===== src/rtl/mini_tpu_pkg.sv =====
// Shared types and constants for the mini-TPU FIFO read path.
package mini_tpu_pkg;

    typedef enum logic [1:0] {
        IDLE = 2'd0,
        RUN  = 2'd1,
        FIN  = 2'd2
    } burst_state_t;

    localparam int unsigned SKID_DEPTH = 2;
    localparam int unsigned OCC_WIDTH  = $clog2(SKID_DEPTH + 1);

endpackage


===== src/rtl/skid_buffer_2.sv =====
// Two-entry circular buffer absorbing FIFO read latency in front of a valid/ready stream.
module skid_buffer_2
    import mini_tpu_pkg::*;
#(
    parameter int unsigned DATA_WIDTH = 8
) (
    input  logic                  clk,
    input  logic                  reset,
    input  logic                  push,
    input  logic [DATA_WIDTH-1:0] push_data,
    input  logic                  pop,
    output logic [OCC_WIDTH-1:0]  occ,
    output logic [DATA_WIDTH-1:0] head
);

    logic [DATA_WIDTH-1:0] mem [SKID_DEPTH];
    logic                  wr_ptr;
    logic                  rd_ptr;

    // Callers never push when full or pop when empty.
    always_ff @(posedge clk) begin
        if (reset) begin
            mem    <= '{default: '0};
            wr_ptr <= 1'b0;
            rd_ptr <= 1'b0;
            occ    <= '0;
        end else begin
            if (push) begin
                mem[wr_ptr] <= push_data;
                wr_ptr      <= ~wr_ptr;
            end
            if (pop) begin
                rd_ptr <= ~rd_ptr;
            end
            if (push && !pop) begin
                occ <= occ + OCC_WIDTH'(1);
            end else if (pop && !push) begin
                occ <= occ - OCC_WIDTH'(1);
            end
        end
    end

    assign head = mem[rd_ptr];

endmodule


===== src/rtl/fifo_burst_reader.sv =====
// Pops a fixed-length burst from a one-cycle-latency FIFO and streams it out with m_last.
module fifo_burst_reader
    import mini_tpu_pkg::*;
#(
    parameter int unsigned DATA_WIDTH = 8,
    parameter int unsigned LEN_WIDTH  = 8
) (
    input  logic                  clk,
    input  logic                  reset,
    input  logic                  start,
    input  logic [LEN_WIDTH-1:0]  burst_len,
    output logic                  fifo_rd_en,
    input  logic [DATA_WIDTH-1:0] fifo_data,
    input  logic                  fifo_empty,
    output logic                  m_valid,
    output logic [DATA_WIDTH-1:0] m_data,
    output logic                  m_last,
    input  logic                  m_ready,
    output logic                  busy,
    output logic                  done
);

    localparam int unsigned PEND_WIDTH = OCC_WIDTH + 1;

    burst_state_t          state;
    burst_state_t          state_nxt;
    logic [LEN_WIDTH-1:0]  len;
    logic [LEN_WIDTH-1:0]  len_nxt;
    logic [LEN_WIDTH-1:0]  issued_cnt;
    logic [LEN_WIDTH-1:0]  issued_nxt;
    logic [LEN_WIDTH-1:0]  sent_cnt;
    logic [LEN_WIDTH-1:0]  sent_nxt;
    logic                  busy_nxt;
    logic                  done_nxt;
    logic                  inflight;
    logic [OCC_WIDTH-1:0]  occ;
    logic [PEND_WIDTH-1:0] pending;
    logic                  handshake;
    logic                  credit_ok;
    logic                  final_word;

    // Words buffered plus the one possibly returning from the FIFO must fit the skid.
    assign m_valid    = (occ != '0);
    assign handshake  = m_valid && m_ready;
    assign final_word = (sent_cnt == len - LEN_WIDTH'(1));
    assign m_last     = m_valid && final_word;
    assign pending    = PEND_WIDTH'(occ) + PEND_WIDTH'(inflight);
    assign credit_ok  = (pending < PEND_WIDTH'(SKID_DEPTH)) ||
                        ((pending == PEND_WIDTH'(SKID_DEPTH)) && handshake);
    assign fifo_rd_en = (state == RUN) && !fifo_empty && (issued_cnt < len) && credit_ok;

    skid_buffer_2 #(
        .DATA_WIDTH (DATA_WIDTH)
    ) u_skid (
        .clk       (clk),
        .reset     (reset),
        .push      (inflight),
        .push_data (fifo_data),
        .pop       (handshake),
        .occ       (occ),
        .head      (m_data)
    );

    always_comb begin
        state_nxt  = state;
        len_nxt    = len;
        issued_nxt = issued_cnt;
        sent_nxt   = sent_cnt;
        case (state)
            IDLE: begin
                if (start) begin
                    len_nxt    = burst_len;
                    issued_nxt = '0;
                    sent_nxt   = '0;
                    state_nxt  = (burst_len == '0) ? FIN : RUN;
                end
            end
            RUN: begin
                if (fifo_rd_en) begin
                    issued_nxt = issued_cnt + LEN_WIDTH'(1);
                end
                if (handshake) begin
                    sent_nxt = sent_cnt + LEN_WIDTH'(1);
                    if (final_word) begin
                        state_nxt = FIN;
                    end
                end
            end
            FIN:     state_nxt = IDLE;
            default: state_nxt = IDLE;
        endcase
        busy_nxt = (state_nxt == RUN);
        done_nxt = (state_nxt == FIN);
    end

    // Clearing inflight on reset drops any FIFO return still on its way.
    always_ff @(posedge clk) begin
        if (reset) begin
            state      <= IDLE;
            len        <= '0;
            issued_cnt <= '0;
            sent_cnt   <= '0;
            inflight   <= 1'b0;
            busy       <= 1'b0;
            done       <= 1'b0;
        end else begin
            state      <= state_nxt;
            len        <= len_nxt;
            issued_cnt <= issued_nxt;
            sent_cnt   <= sent_nxt;
            inflight   <= fifo_rd_en;
            busy       <= busy_nxt;
            done       <= done_nxt;
        end
    end

endmodule


===== config.mk =====
export PLATFORM = ihp-sg13g2
export DESIGN_NAME = fifo_burst_reader
export DESIGN_NICKNAME = d
export VERILOG_FILES = /design/src/rtl/mini_tpu_pkg.sv /design/src/rtl/skid_buffer_2.sv /design/src/rtl/fifo_burst_reader.sv
export SDC_FILE = /design/constraint.sdc
export NUM_CORES = 1
export LEC_CHECK = 0
export ABC_CLOCK_PERIOD_IN_PS = 1700
export CORE_ASPECT_RATIO = 0.5
export CORE_MARGIN = 17
export CORE_UTILIZATION = 64
export CTS_BUF_LIST = sg13g2_buf_8
export CTS_CLUSTER_SIZE = 4
export DETAILED_ROUTE_END_ITERATION = 12
export DONT_BUFFER_PORTS = 1
export PLACE_DENSITY = 0.83
export RECOVER_POWER = 25
export SETUP_SLACK_MARGIN = 0.4
export SLEW_MARGIN = 20
export SYNTH_ARGS = -nofsm -noshare
export SYNTH_HDL_FRONTEND = slang
export SYNTH_SLANG_ARGS = --single-unit

===== constraint.sdc =====
create_clock -name clk -period 1.7 [get_ports clk]
set_input_delay 0.085 -clock clk [delete_from_list [all_inputs] [get_ports clk]]
set_output_delay 0.085 -clock clk [all_outputs]
set_load 0.1 [all_outputs]

===== ihp-sg13g2_excerpts/config.mk =====
# Excerpt of ihp-sg13g2/config.mk
# A value set with ?= is a default, which the design's own settings replace.
export DONT_USE_CELLS += \
sg13g2_lgcp_1 \
sg13g2_sighold \
sg13g2_slgcp_1 \
sg13g2_dfrbp_2
export MIN_ROUTING_LAYER    ?= Metal2
export MAX_ROUTING_LAYER    ?= Metal5

===== ihp-sg13g2_excerpts/tech.lef =====
# Excerpt of ihp-sg13g2/lef/sg13g2_tech.lef
LAYER Metal2
  TYPE ROUTING ;
  DIRECTION VERTICAL ;
  PITCH 0.48 ;
  WIDTH 0.20 ;
END Metal2
LAYER Metal3
  TYPE ROUTING ;
  DIRECTION HORIZONTAL ;
  PITCH 0.42 ;
  WIDTH 0.20 ;
END Metal3
LAYER Metal4
  TYPE ROUTING ;
  DIRECTION VERTICAL ;
  PITCH 0.48 ;
  WIDTH 0.20 ;
END Metal4
LAYER Metal5
  TYPE ROUTING ;
  DIRECTION HORIZONTAL ;
  PITCH 0.42 ;
  WIDTH 0.20 ;
END Metal5
# Excerpt of ihp-sg13g2/lef/sg13g2_stdcell.lef
SITE CoreSite
  CLASS CORE ;
  SIZE 0.48 BY 3.78 ;
END CoreSite

===== ihp-sg13g2_excerpts/setRC.tcl =====
# Excerpt of ihp-sg13g2/setRC.tcl
# kohm/um and pF/um, for estimates until the routed wires are extracted.
set_layer_rc -layer Metal2 -resistance 2.53519E-03 -capacitance 1.69121E-04
set_layer_rc -layer Metal3 -resistance 1.54329E-03 -capacitance 1.82832E-04
set_layer_rc -layer Metal4 -resistance 6.31424E-04 -capacitance 1.66454E-04
set_layer_rc -layer Metal5 -resistance 6.84051E-04 -capacitance 8.57431E-05
set_wire_rc -signal -resistance 2.07259E-03 -capacitance 1.73072E-04
set_wire_rc -clock -resistance 2.48603E-03 -capacitance 1.44812E-04

===== ihp-sg13g2_excerpts/cells.lib =====
/* Excerpt of the cell library that the flow read, with its values unchanged. It holds, for a
   selection of cell families, the type with the most total area after synthesis. Some cells of the
   worst setup path after layout are included. Some of that path's arcs have their delay table, with
   only the index points near the path's slews and loads. Where several tables fit an arc's edges,
   the slowest sets its delay; tables that set no delay on this path are left out. The other tables
   are samples, cut to their first index points. Other cells, attributes and tables are omitted. */
/* ihp-sg13g2/lib/sg13g2_stdcell_typ_1p20V_25C.lib */
library (sg13g2_stdcell_typ_1p20V_25C) {
  delay_model : table_lookup;
  capacitive_load_unit (1,pf);
  leakage_power_unit : "1pW";
  time_unit : "1ns";
  voltage_unit : "1V";
  nom_temperature : 25;
  nom_voltage : 1.2;
  operating_conditions (sg13g2_stdcell_typ_1p20V_25C) {
    process : 1;
    temperature : 25;
    voltage : 1.2;
  }
  power_lut_template (POWER_7x7ds1) {
    variable_1 : input_transition_time;
    variable_2 : total_output_net_capacitance;
  }
  lu_table_template (TIMING_DELAY_7x7ds1) {
    variable_1 : input_net_transition;
    variable_2 : total_output_net_capacitance;
  }
  power_lut_template (passive_POWER_7x1ds1) {
    variable_1 : input_transition_time;
  }
  cell (sg13g2_a21o_1) {
    area : 12.7008;
    pin (X) {
      direction : "output";
      function : "((A1*A2)+B1)";
      timing () {
        related_pin : "A1";
        timing_sense : positive_unate;
        timing_type : combinational;
        when : "!B1";
        cell_rise (TIMING_DELAY_7x7ds1) {
          index_1 ("0.0186, 0.0966");
          index_2 ("0.001, 0.0234");
          values ( \
            "0.0807687, 0.15146", \
            "0.116643, 0.187459" \
          );
        }
      }
    }
    pin (A1) {
      direction : "input";
      capacitance : 0.00271758;
    }
    pin (A2) {
      direction : "input";
      capacitance : 0.00280734;
    }
    pin (B1) {
      direction : "input";
      capacitance : 0.00263163;
    }
  }
  cell (sg13g2_a21oi_1) {
    area : 9.072;
    cell_leakage_power : 114.477;
    pin (Y) {
      direction : "output";
      function : "!((A1*A2)+B1)";
    }
    pin (A1) {
      direction : "input";
      capacitance : 0.00301392;
    }
    pin (A2) {
      direction : "input";
      capacitance : 0.00304949;
    }
    pin (B1) {
      direction : "input";
      capacitance : 0.00287829;
    }
  }
  cell (sg13g2_buf_1) {
    area : 7.2576;
    pin (X) {
      direction : "output";
      function : "A";
      timing () {
        related_pin : "A";
        timing_sense : positive_unate;
        timing_type : combinational;
        cell_rise (TIMING_DELAY_7x7ds1) {
          index_1 ("0.174, 0.3294, 0.6408");
          index_2 ("0.001, 0.0234, 0.039");
          values ( \
            "0.103788, 0.170779, 0.214343", \
            "0.132908, 0.202704, 0.246186", \
            "0.172056, 0.249008, 0.292117" \
          );
        }
      }
    }
    pin (A) {
      direction : "input";
      capacitance : 0.00226339;
    }
  }
  cell (sg13g2_dfrbpq_1) {
    area : 48.9888;
    cell_leakage_power : 510.516;
    pin (Q) {
      direction : "output";
      function : "IQ";
    }
    pin (CLK) {
      direction : "input";
      capacitance : 0.00276968;
      internal_power () {
        rise_power (passive_POWER_7x1ds1) {
          index_1 ("0.0186, 0.0966");
          values ( \
            "0.0110468, 0.0106605" \
          );
        }
      }
    }
    pin (D) {
      direction : "input";
      capacitance : 0.00141962;
    }
    pin (RESET_B) {
      direction : "input";
      capacitance : 0.00508666;
    }
    ff (IQ,IQN) {
      clear : "RESET_B'";
      clocked_on : "CLK";
      next_state : "D";
    }
  }
  cell (sg13g2_dfrbpq_2) {
    area : 50.8032;
    pin (Q) {
      direction : "output";
      function : "IQ";
      timing () {
        related_pin : "CLK";
        timing_sense : non_unate;
        timing_type : rising_edge;
        cell_fall (TIMING_DELAY_7x7ds1) {
          index_1 ("0.0186, 0.0966");
          index_2 ("0.001, 0.0468");
          values ( \
            "0.166796, 0.229169", \
            "0.204373, 0.266674" \
          );
        }
      }
    }
    pin (CLK) {
      direction : "input";
      capacitance : 0.00277906;
    }
    pin (D) {
      direction : "input";
      capacitance : 0.00142328;
    }
    pin (RESET_B) {
      direction : "input";
      capacitance : 0.00513072;
    }
    ff (IQ,IQN) {
      clear : "RESET_B'";
      clocked_on : "CLK";
      next_state : "D";
    }
  }
  cell (sg13g2_mux2_1) {
    area : 18.144;
    cell_leakage_power : 246.339;
    pin (X) {
      direction : "output";
      function : "(!S*A0)+(S*A1)";
    }
    pin (A0) {
      direction : "input";
      capacitance : 0.00278055;
    }
    pin (A1) {
      direction : "input";
      capacitance : 0.00288461;
    }
    pin (S) {
      direction : "input";
      capacitance : 0.00505031;
    }
  }
  cell (sg13g2_nand2_1) {
    area : 7.2576;
    cell_leakage_power : 81.2456;
    pin (Y) {
      direction : "output";
      function : "!(A*B)";
      internal_power () {
        related_pin : "B";
        rise_power (POWER_7x7ds1) {
          index_1 ("0.0186, 0.0966");
          index_2 ("0.001, 0.0234");
          values ( \
            "0.00191815, 0.00206323", \
            "0.00176814, 0.00192937" \
          );
        }
      }
    }
    pin (A) {
      direction : "input";
      capacitance : 0.00288593;
    }
    pin (B) {
      direction : "input";
      capacitance : 0.00297812;
    }
  }
  cell (sg13g2_nor2_1) {
    area : 7.2576;
    cell_leakage_power : 82.9235;
    pin (Y) {
      direction : "output";
      function : "!(A+B)";
    }
    pin (A) {
      direction : "input";
      capacitance : 0.00304068;
    }
    pin (B) {
      direction : "input";
      capacitance : 0.00291906;
    }
  }
  cell (sg13g2_nor4_2) {
    area : 21.7728;
    pin (Y) {
      direction : "output";
      function : "!(A+B+C+D)";
      timing () {
        related_pin : "A";
        timing_sense : negative_unate;
        timing_type : combinational;
        cell_rise (TIMING_DELAY_7x7ds1) {
          index_1 ("0.0186, 0.0966, 0.174");
          index_2 ("0.001, 0.0468, 0.078");
          values ( \
            "0.111204, 0.386114, 0.570494", \
            "0.13666, 0.41212, 0.597162", \
            "0.153314, 0.431654, 0.616906" \
          );
        }
      }
    }
    pin (A) {
      direction : "input";
      capacitance : 0.00575888;
    }
    pin (B) {
      direction : "input";
      capacitance : 0.00571716;
    }
    pin (C) {
      direction : "input";
      capacitance : 0.00567206;
    }
    pin (D) {
      direction : "input";
      capacitance : 0.00553397;
    }
  }
  cell (sg13g2_or4_1) {
    area : 14.5152;
    pin (X) {
      direction : "output";
      function : "(A+B+C+D)";
      timing () {
        related_pin : "B";
        timing_sense : positive_unate;
        timing_type : combinational;
        cell_fall (TIMING_DELAY_7x7ds1) {
          index_1 ("0.0186, 0.0966");
          index_2 ("0.001, 0.0234");
          values ( \
            "0.181325, 0.268258", \
            "0.207851, 0.294941" \
          );
        }
      }
    }
    pin (A) {
      direction : "input";
      capacitance : 0.00258785;
    }
    pin (B) {
      direction : "input";
      capacitance : 0.00249715;
    }
    pin (C) {
      direction : "input";
      capacitance : 0.00246439;
    }
    pin (D) {
      direction : "input";
      capacitance : 0.00238229;
    }
  }
}

# Yosys cells after proc, flatten, opt, wreduce, memory -nomap -nowiden
# Index checks and enable logic that the tools add are counted.
# word_totals
rom_bits	0
wordCells	74
in_bits	21
ram_bits	0
mem_count	0
reg_bits	49
latchBits	0
# classes
shifts	0
div_mod_pow	0
bitwise_logic	4
n_reduce_logical	21
addsub	6
mux	18
n_eq_ne	8
multipliers	0
order_cmp	5
# op_table
cell	n
8-bit two-way mux	7
8-bit one-hot mux with 2 select lines	2
8-bit by 1-bit adder with 8-bit output, second input constant	2
16-bit bitwise mux	1
2-bit two-way mux	6
1-bit logical AND	9
8-bit demux with 1-bit select	1
8-bit == test	1
8-bit logical NOT	1
8-bit less-than comparator	1
8-bit by 1-bit subtractor with 8-bit output, second input constant	1
2-bit inequality test, second input constant	3
3-bit AND reduction	2
2-bit nonzero test	3
2-bit by 1-bit == test with 1-bit output, second input constant	2
2-bit greater-or-equal comparator, second input constant	2
1-bit inverter with 2-bit output	2
2-bit one-hot mux with 2 select lines	1
2-bit by 1-bit adder with 3-bit output	1
3-bit by 2-bit == test with 1-bit output, second input constant	1
1-bit logical NOT	3
3-bit by 2-bit less-than comparator with 1-bit output, second input constant	1
2-bit by 1-bit adder with 2-bit output, second input constant	1
2-bit == test, second input constant	1
6 further kinds	7

# Depth between registers and ports, before layout
# logic_depth
ltp_word	7
depth_mapped	7
depth_no_buf	7

# Hierarchy
# A second synthesis with hierarchy kept.
# unflattened
cells_unflattened	312
area_unflattened_um2	4911.4
# modules_own_cells
mod	area_per_inst_um2	instances	seq_area_each_um2	cells_each
fifo_burst_reader	3122.4	1	1322.7	212
skid_buffer_2	1789.0	1	979.8	100

# Least setup slack after synthesis
# No wires, ideal clock.
# synth_path
path_kind	flip-flop to flip-flop
start	register u_skid.occ[1]
end	register busy
arrival_ns	2.497
path_stages_with_launch	7
required_time_ns	1.574
slack_ns	-0.923
period_less_slack_ns	2.623
cell_sequence	dfrbpq_1 inv_1 nand2_1 nand2_1 nor4_1 a21o_1 a21oi_1
# synth_between
elab_chain_len	5
# synth_rtl
item	line_no	rtl
start: declaration	skid_buffer_2.sv:12	output logic [OCC_WIDTH-1:0] occ,
start signal: assignment	skid_buffer_2.sv:36	occ <= occ + OCC_WIDTH'(1);
start signal: assignment	skid_buffer_2.sv:38	occ <= occ - OCC_WIDTH'(1);
2-bit nonzero test	fifo_burst_reader.sv:43	assign m_valid = (occ != '0);
via m_valid	fifo_burst_reader.sv:15	output logic m_valid,
1-bit logical AND	fifo_burst_reader.sv:44	assign handshake = m_valid && m_ready;
2-bit two-way mux	fifo_burst_reader.sv:82	if (handshake) begin
2-bit one-hot mux with 2 select lines	fifo_burst_reader.sv:69	case (state)
2-bit by 1-bit == test with 1-bit output	fifo_burst_reader.sv:92	busy_nxt = (state_nxt == RUN);
end signal: assignment	fifo_burst_reader.sv:112	busy <= busy_nxt;
end: declaration	fifo_burst_reader.sv:19	output logic busy,
# The timed path passes the listed nets, and every way through them passes these cells.
# A chain may end at the register's enable or synchronous reset.

# Final worst setup path
# layout_path
start	register len[3]
end	register busy
# layout_between
elab_chain_len	6
# layout_rtl
item	line_no	rtl
start: declaration	fifo_burst_reader.sv:27	logic [LEN_WIDTH-1:0] len;
start signal: assignment	fifo_burst_reader.sv:108	len <= len_nxt;
8-bit by 1-bit subtractor with 8-bit output	fifo_burst_reader.sv:45	assign final_word = (sent_cnt == len - LEN_WIDTH'(1));
8-bit == test	fifo_burst_reader.sv:45	
2-bit two-way mux	fifo_burst_reader.sv:84	if (final_word) begin
2-bit two-way mux	fifo_burst_reader.sv:82	
2-bit one-hot mux with 2 select lines	fifo_burst_reader.sv:69	
2-bit by 1-bit == test with 1-bit output	fifo_burst_reader.sv:92	
# No other way between the ends.

# Use of the excerpt's cells after synthesis
# synth_cell_usage
cell	n	area_um2
dfrbpq_1	47	2302.5
nand2_1	63	457.2
a21oi_1	37	335.7
mux2_1	10	181.4
nor2_1	22	159.7
a21o_1	10	127.0
buf_1	9	65.3
or4_1	1	14.5
types not in the excerpt (22)	126	1302.6
total	325	4945.9

# Cell delays on the worst setup path of the routed design
# With extracted wires. A load is pins plus wire; the timer also models wire resistance, so a delay can differ from the table's value at that load.
# layout_path_start
path_kind	flip-flop to flip-flop
launch_clock_arrival_ns	0.1687
# layout_arcs
cell	pins	edges	input_wire_delay_ns	input_slew_ns	load_pF	cell_delay_ns
dfrbpq_2	CLK to Q	rise to fall	0.0000	0.0272	0.0252	0.2037
or4_1	B to X	fall to fall	0.0004	0.0512	0.0207	0.2685
nor2_2	A to Y	fall to rise	0.0004	0.1027	0.0045	0.0754
a221oi_1	A2 to Y	rise to fall	0.0000	0.0509	0.0067	0.0950
nor4_2	A to Y	fall to rise	0.0001	0.0893	0.0221	0.2610
buf_1	A to X	rise to rise	0.0001	0.2370	0.0079	0.1366
a21o_1	A1 to X	rise to rise	0.0001	0.0476	0.0061	0.1102
a21oi_1	A2 to Y	rise to fall	0.0001	0.0393	0.0035	0.0623
# layout_path_end
arrival_ns	1.3824
required_time_ns	1.7460
slack_ns	0.3636

==> results_tabular.tex <==
\begin{tabular}{lr}
\hline
Metric & Value \\
\hline
\multicolumn{2}{l}{\textbf{Setup path}} \\
Max stage delay cell, worst path & or4\_1 \\
Worst path bufs/invs & 1 \\
Largest fanout on the critical path & 5 \\
Critical path endpoint category & register \\
Worst Path Arrival & 1.38 ns \\
Worst Path Required & 1.75 ns \\
Worst path cell trace & or4\_1, nor2\_2, a221oi\_1, nor4\_2, buf\_1, a21o\_1, a21oi\_1 \\
Worst stage delay on the critical path & 0.27 ns \\
Critical Path Start Type & register \\
Setup CP Type & register to register \\
Cell family with the largest share of critical-path delay & simple AND/OR/NAND/NOR gates \\
\multicolumn{2}{l}{\textbf{Drt}} \\
Wire length per cell after detailed routing & 23.3 um \\
Initial detailed-routing violation count & 271 \\
Via density per instance & 6.07 \\
Final routed DRC violation total & 0 \\
Detail Route Metal3 WL & 4170 um \\
Vias after detailed routing & 2513 \\
Metal4 routed WL & 446 um \\
Metal2 layer wirelength in the final routing & 5020 um \\
Final Routed Wirelength & 9640 um \\
Iteration count of the initial detailed-routing pass & 4 \\
Number of routed nets with antenna violations & 0 \\
\multicolumn{2}{l}{\textbf{Yosys}} \\
Number of distinct library cell variants in the gate-level netlist after synthesis & 30 \\
Synthesized instance count & 325 \\
Yosys warns & 1 \\
Sequential element share of the synthesized area & 0.466 \\
Post-Synthesis Mean Instance Area & 15.2 sq um \\
Mapped Area & 4950 sq um \\
Flops \& latches, synth & 47 \\
\multicolumn{2}{l}{\textbf{Global routing}} \\
Overall Global Routing Usage & 0.0852 \\
Initial antenna violation count & 0 \\
Vias in the first global route & 2312 \\
Global-route wire length before repair & 14700 um \\
Maximum number of pins on one net before global-route repair & 33 \\
Overflow after GRT & 0 \\
\multicolumn{2}{l}{\textbf{Placed design}} \\
Final estimated routing congestion in global placement & 0.492 \\
Quantity of I/O buffers inserted on ports & 0 \\
Worst setup timing slack at the placement stage & 0.400 ns \\
DP Wirelength & 6890 um \\
\multicolumn{2}{l}{\textbf{Clock tree}} \\
Number of buffers inserted during clock tree synthesis & 9 \\
Clock tree from TritonCTS & built \\
Library cell used as clock root buffer & buf\_8 \\
\# clock sinks & 47 \\
CTS HTree Levels & 3 \\
Clock transition at path regs & 0.03 ns \\
Maximum number of buffers from clock root to sink & 2 \\
Clock latency reported for the late side of the worst-skew pair & 0.17 ns \\
\multicolumn{2}{l}{\textbf{Min path}} \\
Hold/Removal Path Class & input port to register \\
\multicolumn{2}{l}{\textbf{Floorplanning}} \\
Die Outline Area & 15200 sq um \\
Initial core utilization & 0.704 \\
Ports & 34 \\
Tap cells & 0 \\
Die Y & 96.2 um \\
Number of standard-cell rows in the floorplan & 15 \\
CORE AREA & 7020 sq um \\
Horiz. Die Dim & 158 um \\
\multicolumn{2}{l}{\textbf{STA}} \\
Period utilisation layout & 0.786 \\
Final Skew & 0.00412 ns \\
Number of pins with negative max-slew slack in the final report & 0 \\
Worst path setup slack after routing & 0.364 ns \\
Fmax & 0.748 GHz \\
Pins over their fanout limit & 0 \\
Setup violators final & 0 \\
Post-Route Setup TNS & 0 ns \\
RSZ-0062 raised after global routing & yes \\
Headroom to the max-slew limit & 0.814 \\
Slew at the pin closest to its max-slew limit & 0.467 ns \\
Number of hold-slack violations in the final timing report & 0 \\
Minimum clock period after layout & 1.34 ns \\
\multicolumn{2}{l}{\textbf{Final layout}} \\
Commonest cells after routing, fill and taps aside & nand2\_1, tiehi, dfrbpq\_1 \\
Most common cell after layout, fill and taps aside & nand2\_1 \\
Fraction of layout cells with a size suffix above 1 & 0.0797 \\
Diode insertion count for antenna repair & 0 \\
Area overhead of the layout relative to synthesis & 18.1\% \\
Utilization of the core after routing & 0.832 \\
NumNets Final & 431 \\
\multicolumn{2}{l}{\textbf{Power and ir drop}} \\
Pwr Total & 2.43 mW \\
Peak supply drop & 12.5 mV \\
Total power per unit cell area & 417 nW/um\^{}2 \\
Leak & 108 nW \\
\multicolumn{2}{l}{\textbf{Flow run}} \\
Number of max-capacitance violations reported & 0 \\
\multicolumn{2}{l}{\textbf{Run status}} \\
Run status & finished clean \\
\hline
\end{tabular}
through the flow:
step	hold WS [ns]	instances	area (sq um)
after floorplan	0.191	371	5330
after global placement	0.153	373	5340
after detailed placement	0.155	373	5340
after CTS	0.00699	391	5640
after global routing	0.00248	414	5840
final	0.0199	414	5840
cell type report:
| cell class | instances | area, sq um |
|---|---|---|
| clock buffers | 9 | 212 |
| clock inverters | 6 | 32.7 |
| fillers | 272 | 1180 |
| inverters | 12 | 70.8 |
| multi-input cells | 255 | 2530 |
| flip-flops and latches | 47 | 2320 |
| tie cells | 47 | 341 |
| repair buffers | 38 | 330 |
final timing paths:
check | start | endpoint | slack, ns | depth (start not counted)
setup / recovery | len[3] | busy | 0.36 | 7
hold / removal | fifo_data[4] | u_skid.mem[12] | 0.02 | 2
setup reg to reg | len[3] | busy | 0.36 | 7
hold reg to reg | u_skid.mem[2] | u_skid.mem[2] | 0.30 | 2
worst register-to-register path: stages, from the launching register on:
cell and delay [ns]:
dfrbpq_2 0.20, or4_1 0.27, nor2_2 0.08, a221oi_1 0.09
nor4_2 0.26, buf_1 0.14, a21o_1 0.11, a21oi_1 0.06
where the power goes:
group          internal [mW]  switching [mW]
Sequential              1.53          0.0167
Clock                  0.400           0.283
Combinational         0.0744           0.133
Total                   2.00           0.432
metal layers:
| metal | up-vias | GRT usage | part of all wire |
|---|---|---|---|
| Metal2 | 1151 | 0.219 | 0.52 |
| Metal1 | 1283 | - | - |
| Metal5 | - | 0 | 0 |
| Metal4 | 0 | 0 | 0.046 |
| Metal3 | 79 | 0.131 | 0.43 |
cells in the mapped netlist:
master	instances	area [sq um]
nor4_1	8	87.1
buf_1	9	65.3
nor2b_1	8	72.6
xor2_1	8	116
tiehi	1	7.26
nand2b_1	18	163
nor2_1	22	160
or2_1	5	45.4
inv_1	11	59.9
and2_1	6	54.4
nand3_1	9	81.6
and4_1	3	43.5
a221oi_1	6	87.1
nand2_1	63	457
nor3_1	6	54.4
nand3b_1	1	12.7
mux2_1	10	181
and3_1	2	25.4
xnor2_1	7	102
inv_4	1	10.9
or4_1	1	14.5
nand4_1	5	54.4
a22oi_1	5	54.2
or3_1	2	25.4
nor2b_2	1	12.7
a21oi_1	37	336
a21o_1	10	127
buf_8	1	23.6
o21ai_1	12	109
dfrbpq_1	47	2300
cell families (layout without fill, tap and decap cells):
| kind of cell | count (synthesis) | in the layout | share of synthesized area |
|---|---|---|---|
| muxes | 10 | 10 | 0.0367 |
| buffers and inverters | 22 | 65 | 0.0323 |
| and+or+nand+nor | 160 | 160 | 0.276 |
| DFF | 47 | 47 | 0.466 |
| other | 1 | 47 | 0.00147 |
| AOI/OAI and AO/OA | 70 | 70 | 0.144 |
| xor gates and xnor gates | 15 | 15 | 0.0440 |
sequential cells by signal, summed over array words and instances (netlist names):
name,flops
busy,1
done,1
inflight,1
issued_cnt,8
len,8
sent_cnt,8
u_skid.mem,16
u_skid.occ,2
u_skid.rd_ptr,1
u_skid.wr_ptr,1
repair_timing:
| action | CTS | global route |
|---|---|---|
| endpoints found under the hold margin | 32 | 1 |
| cloned | 0 | 0 |
| endpoints found under the setup margin | 3 | 12 |
| hold buffers | 1 | 1 |
| pin swaps | 3 | 13 |
| setup buffers | 2 | 17 |
| gates resized for setup | 4 | 12 |
Power figures use the tool's default switching activity.
